`config.mk`:
```
export PLATFORM = ihp-sg13g2
export DESIGN_NAME = spst_mac_flat
export DESIGN_NICKNAME = d
export VERILOG_FILES = /design/src/rtl/spst_mac_if.sv /design/src/rtl/spst_mac.sv /design/src/flat_wrapper.sv
export SDC_FILE = /design/constraint.sdc
export NUM_CORES = 1
export LEC_CHECK = 0
export ABC_AREA = 1
export BUFFER_PORTS_ARGS = -buffer_cell sg13g2_buf_2
export CORE_MARGIN = 18
export CORE_UTILIZATION = 56
export CTS_CLUSTER_SIZE = 4
export DETAILED_ROUTE_END_ITERATION = 10
export PLACE_DENSITY = 0.82
export SYNTH_ARGS = -nofsm -noshare
export SYNTH_HDL_FRONTEND = slang
export SYNTH_SLANG_ARGS = --single-unit
```
`constraint.sdc`:
```
create_clock -name clk -period 3.35 [get_ports clk]
set_input_delay 0.67 -clock clk [delete_from_list [all_inputs] [get_ports clk]]
set_output_delay 0.67 -clock clk [all_outputs]
set_load 0.005 [all_outputs]
```
`src/rtl/spst_mac_if.sv`:
```
`default_nettype none
// ============================================================================
// Module      : spst_mac_if
// Description : Operand/result bundle between the operand-issuing controller
//               (master) and the SPST multiplier core (slave).
//               start  - operation request
//               A, B   - 16-bit unsigned multiplicand / multiplier
//               done   - one-cycle completion pulse
//               result - 32-bit product, held until the next completion
// Revision    : 1.0 - initial release
// ============================================================================
interface spst_mac_if;
    logic        start;
    logic [15:0] A;
    logic [15:0] B;
    logic        done;
    logic [31:0] result;

    modport master (
        output start,
        output A,
        output B,
        input  done,
        input  result
    );

    modport slave (
        input  start,
        input  A,
        input  B,
        output done,
        output result
    );
endinterface
`default_nettype wire

```
`src/rtl/spst_mac.sv`:
```
`default_nettype none
// ============================================================================
// Module      : spst_mac
// Description : Unsigned 16x16 multiplier using the Spurious Power Suppression
//               Technique. One multiplier nibble is processed per cycle over
//               four cycles; all-zero nibbles leave the adder operand and the
//               accumulator untouched. The 32-bit product is registered with
//               a one-cycle done pulse.
//   clk    - clock, rising edge
//   rst_n  - synchronous reset, active-high despite its name
//   bus    - slave side of spst_mac_if (start, A, B in; done, result out)
// Revision    : 1.0 - initial release
// ============================================================================
module spst_mac (
    input  wire logic  clk,
    input  wire logic  rst_n,
    spst_mac_if.slave  bus
);

    localparam logic [1:0] S_IDLE = 2'd0;
    localparam logic [1:0] S_CALC = 2'd1;
    localparam logic [1:0] S_DONE = 2'd2;

    logic [1:0]  r_state;
    logic [1:0]  w_state_nxt;

    logic [15:0] r_a;
    logic [15:0] r_b;
    logic [31:0] r_acc;
    logic [31:0] r_op;      // adder operand latch, only refreshed on non-zero nibbles
    logic [1:0]  r_cnt;
    logic [31:0] r_result;
    logic        r_done;

    logic        w_accept;
    logic        w_calc;
    logic        w_last;
    logic [3:0]  w_shamt;
    logic [3:0]  w_nib;
    logic        w_nz;
    logic [19:0] w_pp;
    logic [31:0] w_pp_sh;
    logic [31:0] w_add_op;
    logic [31:0] w_sum;
    logic [31:0] w_acc_nxt;

    // ------------------------------------------------------------------
    // Nibble datapath
    // ------------------------------------------------------------------
    assign w_shamt = {r_cnt, 2'b00};
    assign w_nib   = r_b[w_shamt +: 4];
    assign w_nz    = |w_nib;
    assign w_pp    = {4'b0000, r_a} * {16'h0000, w_nib};
    assign w_pp_sh = {12'h000, w_pp} << w_shamt;

    // For a zero nibble the adder keeps seeing its previous operand, so its
    // inputs do not toggle; the sum is discarded because acc is not enabled.
    assign w_add_op  = w_nz ? w_pp_sh : r_op;
    assign w_sum     = r_acc + w_add_op;
    assign w_acc_nxt = w_nz ? w_sum : r_acc;

    // ------------------------------------------------------------------
    // FSM: state register
    // ------------------------------------------------------------------
    always_ff @(posedge clk) begin
        if (rst_n) begin
            r_state <= S_IDLE;
        end else begin
            r_state <= w_state_nxt;
        end
    end

    // ------------------------------------------------------------------
    // FSM: next state
    // The edge that leaves DONE is the edge on which IDLE is re-entered;
    // a start present there is accepted directly, giving one operation
    // every five cycles. Starts seen during CALC are simply not recorded.
    // ------------------------------------------------------------------
    always_comb begin
        w_state_nxt = r_state;
        case (r_state)
            S_IDLE:  if (bus.start) w_state_nxt = S_CALC;
            S_CALC:  if (r_cnt == 2'd3) w_state_nxt = S_DONE;
            S_DONE:  w_state_nxt = bus.start ? S_CALC : S_IDLE;
            default: w_state_nxt = S_IDLE;
        endcase
    end

    // ------------------------------------------------------------------
    // FSM: control outputs
    // ------------------------------------------------------------------
    always_comb begin
        w_accept = 1'b0;
        w_calc   = 1'b0;
        w_last   = 1'b0;
        case (r_state)
            S_IDLE:  w_accept = bus.start;
            S_CALC:  begin
                w_calc = 1'b1;
                w_last = (r_cnt == 2'd3);
            end
            S_DONE:  w_accept = bus.start;
            default: ;
        endcase
    end

    // ------------------------------------------------------------------
    // Datapath registers
    // ------------------------------------------------------------------
    always_ff @(posedge clk) begin
        if (rst_n) begin
            r_a      <= 16'h0000;
            r_b      <= 16'h0000;
            r_acc    <= 32'h0000_0000;
            r_op     <= 32'h0000_0000;
            r_cnt    <= 2'd0;
            r_result <= 32'h0000_0000;
            r_done   <= 1'b0;
        end else begin
            r_done <= w_last;
            if (w_accept) begin
                r_a   <= bus.A;
                r_b   <= bus.B;
                r_acc <= 32'h0000_0000;
                r_cnt <= 2'd0;
            end else if (w_calc) begin
                r_cnt <= r_cnt + 2'd1;
                if (w_nz) begin
                    r_acc <= w_sum;
                    r_op  <= w_pp_sh;
                end
                // Final nibble: load the updated sum straight into result
                if (w_last) begin
                    r_result <= w_acc_nxt;
                end
            end
        end
    end

    assign bus.done   = r_done;
    assign bus.result = r_result;

endmodule
`default_nettype wire

```
`src/flat_wrapper.sv`:
```
// flat-port wrapper written by rule: the top's interface ports become plain ports
module spst_mac_flat 
  (clk, rst_n, bus_start, bus_A, bus_B, bus_done, bus_result);
  spst_mac_if bus_i ();
  input  wire logic clk;
  input  wire logic rst_n;
  input wire logic [$bits(bus_i.start)-1:0] bus_start;
  input wire logic [$bits(bus_i.A)-1:0] bus_A;
  input wire logic [$bits(bus_i.B)-1:0] bus_B;
  output wire logic [$bits(bus_i.done)-1:0] bus_done;
  output wire logic [$bits(bus_i.result)-1:0] bus_result;
  assign bus_i.start = bus_start;
  assign bus_i.A = bus_A;
  assign bus_i.B = bus_B;
  assign bus_done = bus_i.done;
  assign bus_result = bus_i.result;
  spst_mac u_core (.clk(clk), .rst_n(rst_n), .bus(bus_i));
endmodule
```
==> Word-level counts from Yosys, hierarchy flattened <==
Cells that the tools add are included.
{ "totals": {"reg_bits": 133, "input_bits": 35, "elab_cells": 35} }
{ "op_classes": {"n_addsub": 2, "n_eq_ne": 5, "multipliers": 1, "reduce_logical": 7, "shifts": 2, "n_bitwise": 1, "muxes": 9} }
{ "op_table": {"columns": ["cell", "n"], "rows": [
  ["$mux W32", 2],
  ["$add A32 B32 Y32", 1],
  ["$shl A20 B4 Y32", 1],
  ["$mul A16 B4 Y20", 1],
  ["$shiftx A16 B5 Y4", 1],
  ["$pmux W2 S3", 1],
  ["$eq A2 B2 Y1 const B", 2],
  ["$mux W1", 4],
  ["$mux W2", 2],
  ["$reduce_and A2 Y1", 2],
  ["$reduce_or A2 Y1", 2],
  ["$reduce_or A4 Y1", 1],
  ["$reduce_and A3 Y1", 1],
  ["$add A2 B1 Y2 const B", 1],
  ["$eq A2 B1 Y1 const B", 1],
  ["$logic_not A2 Y1", 1],
  ["$ne A2 B1 Y1 const B", 1],
  ["$ne A2 B2 Y1 const B", 1],
  ["$not A1 Y1", 1]
]} }

==> Longest topological paths before layout <==
Gate-level depths: netlist of the first run.
{ "depth": {"word_depth": 6, "ltp_mapped": 58} }

==> Least setup slack after synthesis of the first run <==
OpenSTA, ideal clock, no wires.
{ "synth_path": {"path_kind": "register to register", "from": "reg u_core.r_cnt[0]", "to": "reg u_core.r_result[31] (netlist: u_core.bus.result[31])", "path_slack_ns": -0.330, "arrival_time_ns": 3.558, "setup_ns": 0.122, "t_required_ns": 3.228, "synth_period_minus_slack_ns": 3.680, "path_stages_with_launch": 51, "path_cell_list": "dfrbpq_1 buf_16 nor2_2 nor2_2 nand2b_2 nand2_2 buf_8 nand2_2 xnor2_1 xnor2_1 nand2_2 a21oi_1 nand2b_2 nand2_2 nor2_2 nand3_1 nand2_2 nand3_1 (+15 left out) nand3_1 nand2_2 nand3_1 nand2_2 nand2_2 nand2_2 nand2_2 nand2_2 nand2_2 nand2_2 nand3_1 nand2_2 nand2_2 nand2_2 nand3_1 nand2_1 nand2_2 a21oi_2"} }
{ "synth_between": {"elab_chain_cells": 6} }
{ "synth_lines": {"columns": ["item", "line_no", "source"], "rows": [
  ["from (decl)", "spst_mac.sv:31", "logic [1:0] r_cnt;"],
  ["from (signal assigned)", "spst_mac.sv:127", "r_cnt <= r_cnt + 2'd1;"],
  ["$shiftx A16 B5 Y4", "spst_mac.sv:51", "assign w_nib = r_b[w_shamt +: 4];"],
  ["$mul A16 B4 Y20", "spst_mac.sv:53", "assign w_pp = {4'b0000, r_a} * {16'h0000, w_nib};"],
  ["$shl A20 B4 Y32", "spst_mac.sv:54", "assign w_pp_sh = {12'h000, w_pp} << w_shamt;"],
  ["$mux W32", "spst_mac.sv:58", "assign w_add_op = w_nz ? w_pp_sh : r_op;"],
  ["$add A32 B32 Y32", "spst_mac.sv:59", "assign w_sum = r_acc + w_add_op;"],
  ["$mux W32", null, null],
  ["to (signal assigned)", "spst_mac.sv:134", "r_result <= w_acc_nxt;"],
  ["to (decl)", "spst_mac.sv:32", "logic [31:0] r_result;"]
]} }
Several ways; a longest one is shown, not always the timed one.
A chain may end at the register's enable or synchronous reset.

==> Worst setup path in the final report of the first run <==
{ "layout_path": {"from": "reg u_core.r_cnt[0]", "to": "reg u_core.r_acc[31]"} }
{ "layout_between": {"elab_chain_cells": 6} }
{ "layout_lines": {"columns": ["item", "line_no", "source"], "rows": [
  ["$shiftx A16 B5 Y4", "spst_mac.sv:51", null],
  ["$mul A16 B4 Y20", "spst_mac.sv:53", null],
  ["$shl A20 B4 Y32", "spst_mac.sv:54", null],
  ["$mux W32", "spst_mac.sv:58", null],
  ["$add A32 B32 Y32", "spst_mac.sv:59", null],
  ["$mux W32 *", null, null],
  ["to (signal assigned)", "spst_mac.sv:129", "r_acc <= w_sum;"],
  ["to (decl)", "spst_mac.sv:29", "logic [31:0] r_acc;"]
]} }
Every way passes the cells marked *; elsewhere a longest branch is shown, timed or not.

==> reports/metrics.sh, run 1 <==
DRV_SLEW=0
MAXIMUM_NUMBER_OF_PINS_ON_ONE_NET_BEFORE_GLOBAL_ROUTE_REPAIR=17
CLOCK_SINK_COUNT=132
PLACE_HPWL_UM=32110
TOTAL_POWER_W=0.005649
FINAL-SEQ-AREA_MM2=0.006470
SYNTH.DISTINCT_CELLS=34
WORST-SLEW-PIN-TRANSITION_PS=601.3
WORST_PATH_LARGEST_CELL_DELAY_PS=250
FIRST_GLOBAL_VIAS=12570
RSZ0062_AT_GRT='yes'
POWER.DENSITY_mW_PER_MM2=219.9
REPORT.FINAL.SETUP_VIOL=66
SLEW_HEADROOM=0.7602
VIOLATED_CHECKS='fanout limit, setup timing'
FINAL_HOLD_VIOL_COUNT=0
CLOCKROOTBUFFER='sg13g2_buf_8'
POST_SYNTH_INST_COUNT=1450
FLOW.AREA_GROWTH_FROM_SYNTHESIS_PCT=41.93
CP_SLOWEST_CELL='sg13g2_dfrbpq_2'
GRT.TOTAL_USAGE=0.1493
CRITICAL_PATH_PEAK_FANOUT=7
HIGHEST_SIGNAL_LAYER='Metal5'
DPL_CELL_AREA_MM2=0.02236
WORST_SETUP_PATH_START_KIND='flop'
CLOCK_PATH_BUFFERS=3
TRITONCTS.NUM_BUFFERS=49
TOP_LEVEL_PORTS=68
DRT_ITER0_DRC=1606
CTS_TREE='done'
TIMING.CRITICAL_PATH.TO_TYPE='flop'
ROUTED_VIA_COUNT=14270
WL_PER_CELL_UM=27.00
PINS_OVER_THEIR_FANOUT_LIMIT=1
SYNTHDOMINANTCELLAREASHARE=0.3572
CRIT_TYPE='reg -> reg'
SKEW_PS=16.86
CELL_TYPE_CONTRIBUTING_THE_MOST_TOTAL_CELL_AREA_AFTER_SYNTHESIS='sg13g2_dfrbpq_1'
CLKSLEWWORSTSETUPHOLDPATHS_PS=30
POSTROUTEANTENNANETS=0
WL_METAL3_UM=21360
CORE_MM2=0.03189
TOTAL_OF_MAX_CAP_VIOLATIONS=0
ANTENNA_CELLS_INSERTED=0
IO_BUFFER_COUNT=67
INITIAL_CORE_UTILIZATION=0.5676
DRIVE_ABOVE_1_SHARE=0.2017
SYNTH_AREA_LEADERS='sg13g2_dfrbpq_1 36%, sg13g2_a21oi_1 8.2%, sg13g2_o21ai_1 7.9%'
ROUTEDLENGTHMETAL2_UM=26810
FINAL.SETUP.WORST_SLACK_PS=-1718
REMAINING_DRC_ERRORS=0
CTS.HTREE.LEVELS=5
SYNTH_AREA_MM2=0.01810
CLK_LATENCY_PS=390
FILLERINSTANCES=1123
DIE-HEIGHT_UM=215.8
FINAL_CORE_UTIL=0.8056
IR_WORST_VDD_V=0.01085
GLOBALROUTE.TOTALOVERFLOW=0
NUM-NETS-FINAL=2258
FIRSTDRTPASSITERS=5
STATUS='finished, violations left'
GLOBAL_ROUTE_WIRE_LENGTH_BEFORE_REPAIR_UM=81730
TOTAL_ROUTED_WIRELENGTH_UM=60100
DOMINANTREGCELLSYNTH='sg13g2_dfrbpq_1'
CRITICAL-PATH-TOP-CELL-BY-COUNT='sg13g2_nand2_2'
PLACEMENTROWS=47
PERIOD_NEEDED_PS=5068
MULTI_INPUT_AREA_MM2=0.01054
DETAILROUTE.WIRELENGTH.METAL4_UM=11350
FINALWEIGHTEDCONGESTION=0.5056
FIN_SETUP_TNS_PS=-60430
FINISH.INSTANCE_AREA_MM2=0.02569
CRITPATHARRIVALTIME_PS=5330
REQUIRED_PS=3610
GRT_ANTENNA_BEFORE_REPAIR=0
YOSYSSEQAREASHARE=0.3572
NUMBER_OF_STORAGE_ELEMENTS_IN_THE_SYNTHESIS_NETLIST=132
STATIC-LEAKAGE-POWER_nW=622.5
SYNTH-WARNING-COUNT=1
DIE_WIDTH_UM=215.8
INSERTED_TAP_CELL_COUNT=0
AREA_OF_THE_DIE_MM2=0.04657
TIMING.FMAX_GHz=0.1973
SYNTH_AREA_PER_CELL_UM2=12.48
HOLD_CLASS='reg -> reg'
VIAS_PER_CELL=6.412
LAYOUT_WORST_PATH_CYCLE_SHARE=1.513
power by group:
group | internal (W) | switching (W)
logic | 0.000468 | 0.000806
clock network | 0.00142 | 0.000658
registers | 0.00225 | 0.0000463
total | 0.00414 | 0.00151
routing by layer:
metal,GRT usage,vias up
Metal2,0.3948,6390
Metal4,0.02241,75
Metal1,-,6233
Metal3,0.2023,1576
Metal5,0.001062,-
stage by stage:
step	hold WS (ps)	worst slack, ps	cells
after floorplan	266.1	-265.4	1581
after global placement	316.6	-688.1	2025
after detailed placement	320.9	-874.4	2025
after CTS	329.6	-948.2	2209
after global routing	340.1	-1939	2226
final	326.8	-1718	2226
path summary, 6_finish.rpt:
check,from,end,slack [ps],cells after the start
worst max-delay path,u_core.r_cnt[0]$_SDFFE_PP0P_,u_core.r_acc[31]$_SDFFE_PP0P_,-1720,56
worst min-delay path,u_core.bus.result[29]$_SDFFE_PP0P_,u_core.bus.result[29]$_SDFFE_PP0P_,330,2
worst max register to register,u_core.r_cnt[0]$_SDFFE_PP0P_,u_core.r_acc[31]$_SDFFE_PP0P_,-1720,56
worst min register to register,u_core.bus.result[29]$_SDFFE_PP0P_,u_core.bus.result[29]$_SDFFE_PP0P_,330,2
layout by cell type (no fill, tap or decap):
cell type	n
sg13g2_inv_2	23
sg13g2_nand2b_1	22
sg13g2_nor2b_2	8
sg13g2_nor2_1	134
sg13g2_nor2b_1	17
sg13g2_inv_4	5
sg13g2_nand3_1	98
sg13g2_xnor2_1	53
sg13g2_nor2_2	40
sg13g2_and2_1	17
sg13g2_a21o_1	5
sg13g2_and2_2	1
sg13g2_buf_1	538
sg13g2_buf_4	5
sg13g2_nor3_1	6
sg13g2_o21ai_1	158
sg13g2_nor3_2	3
sg13g2_a21oi_2	50
sg13g2_and3_1	1
sg13g2_dfrbpq_1	130
sg13g2_xor2_1	25
sg13g2_buf_8	43
sg13g2_a221oi_1	5
sg13g2_buf_16	16
sg13g2_a21oi_1	124
sg13g2_inv_8	1
sg13g2_dfrbpq_2	2
sg13g2_buf_2	105
sg13g2_a22oi_1	30
sg13g2_nand2b_2	7
sg13g2_nand3b_1	4
sg13g2_nand2_2	140
sg13g2_nand2_1	122
sg13g2_inv_1	149
sg13g2_tiehi	132
sg13g2_or2_1	4
sg13g2_nand4_1	3
final cells by class:
class                           count  area share
Multi-Input combinational cell   1077      0.4104
Sequential cell                   132      0.2518
Timing Repair Buffer              657      0.2008
Clock buffer                       50     0.05883
Inverter                          174     0.04004
Tie cell                          132     0.03729
Clock inverter                      4   0.0008475
synthesized netlist by cell type, types with 4 or more instances:
cell             count
sg13g2_nand2_2      89
sg13g2_dfrbpq_1    132
sg13g2_a221oi_1      5
sg13g2_buf_1        53
sg13g2_nor2_1      154
sg13g2_nor2_2       20
sg13g2_and2_1       18
sg13g2_nor3_1        8
sg13g2_inv_2        11
sg13g2_nor2b_1      23
sg13g2_nand2b_2      7
sg13g2_buf_2         7
sg13g2_o21ai_1     158
sg13g2_nand3_1      98
sg13g2_a21oi_1     164
sg13g2_nand2b_1     22
sg13g2_or2_1         4
sg13g2_nand2_1     173
sg13g2_a21o_1        5
sg13g2_inv_1       160
sg13g2_xnor2_1      53
sg13g2_a22oi_1      30
sg13g2_a21oi_2      10
sg13g2_nand3b_1      4
sg13g2_xor2_1       25
critical path, delay by kind of cell (launching register included):
family | cells | cell delay, ps
compound gates | 3 | 250
buf+inv | 8 | 740
flops | 1 | 250
simple gates | 45 | 3720
sequential cells by signal, summed over array words and instances (netlist names):
name               count
u_core.bus.result     32
u_core.r_state         2
u_core.bus.done        1
u_core.r_cnt           2
u_core.r_op           31
u_core.r_a            16
u_core.r_acc          32
u_core.r_b            16
repair_timing:
item | 4_1_cts | 5_1_grt
pin swaps | 48 | 74
gates cloned | 0 | 0
hold buffers | 0 | 0
resized for setup | 58 | 120
setup buffers | 152 | 74
setup endpoints to repair | 37 | 63
cell families (layout without fill, tap and decap cells):
kind of cell	Yosys count	after routing	share of synthesized area
compound gates	372	372	0.1949
xor+xnor	78	78	0.06255
buf+inv	240	885	0.08831
flops	132	132	0.3572
other cells	1	132	0.0004009
simple gates	627	627	0.2966
Note: power is estimated with default switching activity, not from simulation.
==> inputs of run 2 (changes only) <==
--- a/config.mk
+++ b/config.mk
@@ -8,10 +8,10 @@
 export ABC_AREA = 1
 export BUFFER_PORTS_ARGS = -buffer_cell sg13g2_buf_2
 export CORE_MARGIN = 18
-export CORE_UTILIZATION = 56
+export CORE_UTILIZATION = 65
 export CTS_CLUSTER_SIZE = 4
 export DETAILED_ROUTE_END_ITERATION = 10
-export PLACE_DENSITY = 0.82
+export PLACE_DENSITY = 0.89
 export SYNTH_ARGS = -nofsm -noshare
 export SYNTH_HDL_FRONTEND = slang
 export SYNTH_SLANG_ARGS = --single-unit
==> constraint.sdc (replaced) <==
create_clock -name clk -period 6.4 [get_ports clk]
set_input_delay 1.28 -clock clk [delete_from_list [all_inputs] [get_ports clk]]
set_output_delay 1.28 -clock clk [all_outputs]
set_load 0.005 [all_outputs]
==> run 2 against run 1 <==
Against the previous run: the run ends with fanout limit unresolved; cell count is 23% lower; first-iteration DRC count is 53% lower; clock skew fell by 3.7 ps; routed wire length down 39%; critical path depth is 8 lower; largest power group unchanged.
==> reports/metrics.sh, run 2 (same netlist as run 1, synthesis figures left out) <==
PLACEMENTROWS=43
AREA_OF_THE_DIE_MM2=0.04116
CTS_REPAIR_RESIZE_COUNT=0
LAYOUT_WORST_PATH_CYCLE_SHARE=0.7529
REQUIRED_PS=6640
DIE-HEIGHT_UM=202.9
DRT_ITER0_DRC=751
INSERTED_TAP_CELL_COUNT=0
FIRSTDRTPASSITERS=5
MIN_DELAY_PATH_DEPTH=2
POSTROUTEANTENNANETS=0
CRITPATHARRIVALTIME_PS=5060
CRITICAL_PATH_BUF_INV_COUNT=7
TOTAL_OF_MAX_CAP_VIOLATIONS=0
GLOBALROUTE.TOTALOVERFLOW=0
FIN_SETUP_TNS_PS=0
PLACE_HPWL_UM=28710
HOLD-WORST-SLACK_PS=288.9
HOLDBUFCOUNTCTS=0
VIOLATED_CHECKS='fanout limit'
CRITICAL-PATH-TOP-CELL-BY-COUNT='sg13g2_nand2_2'
FINAL-SEQ-AREA_MM2=0.006467
TIMING.CRITICAL_PATH.MAX_DELAY_FAMILY='simple AND/OR/NAND/NOR gates'
IR_WORST_VDD_V=0.003200
TIMING.FMAX_GHz=0.2075
DRV_SLEW=0
R2R_END='u_core.bus.result[27]$_SDFFE_PP0P_'
FINALWEIGHTEDCONGESTION=0.5207
CORE_MM2=0.02707
WORST_SETUP_PATH_START_KIND='flop'
TOTAL_ROUTED_WIRELENGTH_UM=36850
TRITONCTS.NUM_BUFFERS=49
TOP_LEVEL_PORTS=68
STATIC-LEAKAGE-POWER_nW=502.9
CTS.HTREE.LEVELS=5
DRIVE_ABOVE_1_SHARE=0.1503
VIAS_PER_CELL=5.858
SLEW_HEADROOM=0.8516
SKEW_PS=13.16
GRT.TOTAL_USAGE=0.1208
MULTI_INPUT_AREA_MM2=0.01003
STATUS='finished, violations left'
IO_BUFFER_COUNT=67
TIMING.RR.START='u_core.r_cnt[0]$_SDFFE_PP0P_'
FILLERINSTANCES=1200
MAXIMUM_NUMBER_OF_PINS_ON_ONE_NET_BEFORE_GLOBAL_ROUTE_REPAIR=17
WORST_PATH_LARGEST_CELL_DELAY_PS=250
GLOBAL_ROUTE_WIRE_LENGTH_BEFORE_REPAIR_UM=60400
REG2REG_SETUP_SLACK_PS=1580
HOLD_PATH_STARTPOINT='u_core.r_b[8]$_SDFFE_PP0P_'
CLOCK_SINK_COUNT=132
HOLD_CLASS='reg -> reg'
COMMONEST_NON_FILL_NON_TAP_CELL_IN_THE_LAYOUT='sg13g2_nand2_1'
FINAL_HOLD_VIOL_COUNT=0
PINS_OVER_THEIR_FANOUT_LIMIT=1
DIE_WIDTH_UM=202.9
CLOCK_PATH_BUFFERS=3
CLKSLEWWORSTSETUPHOLDPATHS_PS=30
CLK_LATENCY_PS=370
CTS.REPAIR_TIMING.SETUP_BUFFER_COUNT=0
RSZ0062_AT_GRT='no'
MOST-COMMON-LAYOUT-CELLS='173 x sg13g2_nand2_1, 164 x sg13g2_inv_1, 164 x sg13g2_a21oi_1'
NUM-NETS-FINAL=1756
INITIAL_CORE_UTILIZATION=0.6687
WHS_ENDPOINT='u_core.r_b[8]$_SDFFE_PP0P_'
WL_PER_CELL_UM=21.39
CLOCKROOTBUFFER='sg13g2_buf_8'
GRT_ANTENNA_BEFORE_REPAIR=0
FINAL.SETUP.WORST_SLACK_PS=1581
CRITICAL_PATH_PEAK_FANOUT=7
FIRST_GLOBAL_VIAS=9862
TIMING.CRITICAL_PATH.TO_TYPE='flop'
ROUTED_VIA_COUNT=10090
POWER.DENSITY_mW_PER_MM2=126.8
FLOW.AREA_GROWTH_FROM_SYNTHESIS_PCT=17.17
CRIT_TYPE='reg -> reg'
REMAINING_DRC_ERRORS=0
CP_SLOWEST_CELL='sg13g2_dfrbpq_1'
PERIOD_NEEDED_PS=4819
REPORT.FINAL.SETUP_VIOL=0
WORST-SLEW-PIN-TRANSITION_PS=372.1
RR_WORST_DEPTH=48
PLACE_WORST_SETUP_SLACK_PS=1835
CTS_TREE='done'
ANTENNA_CELLS_INSERTED=0
==> run 2: layout make-up <==
type / count / share of cell area
tie cells: 132 / 0.04517
inverters: 174 / 0.04636
flip-flops and latches: 132 / 0.3049
clock inverters: 4 / 0.001027
repair buffers: 155 / 0.05877
multi-input cells: 1077 / 0.4729
clock buffers: 49 / 0.07092
==> run 2: report_power, final <==
| group | total (W) | switching, W | internal (W) |
|---|---|---|---|
| sequential | 0.00120 | 0.0000206 | 0.00118 |
| clock | 0.00106 | 0.000314 | 0.000742 |
| combinational | 0.000436 | 0.000293 | 0.000142 |
==> run 2: through the flow <==
stage | utilization | instance area [um^2] | cells | total power (W)
2_1_floorplan | - | 19050 | 1581 | 0.001526
3_3_place_gp | 0.7271 | 19680 | 1670 | 0.001609
3_5_place_dp | 0.7271 | 19680 | 1670 | 0.001625
4_1_cts | 0.7835 | 21210 | 1723 | 0.002682
5_1_grt | 0.7835 | 21210 | 1723 | 0.002787
6_report | 0.7835 | 21210 | 1723 | 0.002688
==> run 2: per-layer routing <==
metal	track usage	vias up	wire, um	part of all wire
Metal1	-	5234	-	-
Metal2	0.3133	4484	19330	0.52
Metal3	0.1792	360	15360	0.42
Metal4	0.006132	15	2001	0.054
Metal5	0.0009243	-	153	0.0042
==> run 2: worst max path at each step <==
| stage | startpoint | end | slack [ps] | depth (start not counted) |
|---|---|---|---|---|
| after floorplan | u_core.r_cnt[0]$_SDFFE_PP0P_ | u_core.bus.result[31]$_SDFFE_PP0P_ | 2720 | 50 |
| after global placement | u_core.r_cnt[1]$_SDFFE_PP0P_ | u_core.r_acc[31]$_SDFFE_PP0P_ | 2100 | 48 |
| after detailed placement | u_core.r_cnt[0]$_SDFFE_PP0P_ | u_core.r_acc[27]$_SDFFE_PP0P_ | 1830 | 47 |
| after CTS | u_core.r_cnt[0]$_SDFFE_PP0P_ | u_core.bus.result[27]$_SDFFE_PP0P_ | 1690 | 47 |
| after global routing | u_core.r_cnt[0]$_SDFFE_PP0P_ | u_core.bus.result[27]$_SDFFE_PP0P_ | 1080 | 48 |
| final | u_core.r_cnt[0]$_SDFFE_PP0P_ | u_core.bus.result[27]$_SDFFE_PP0P_ | 1580 | 48 |
==> run 2: worst min-delay path, delay by kind of cell, from the launching register on <==
family	cells	cell delay [ps]
flip-flops	1	180
AO/OA/AOI/OAI	1	50
buffers and inverters	1	30
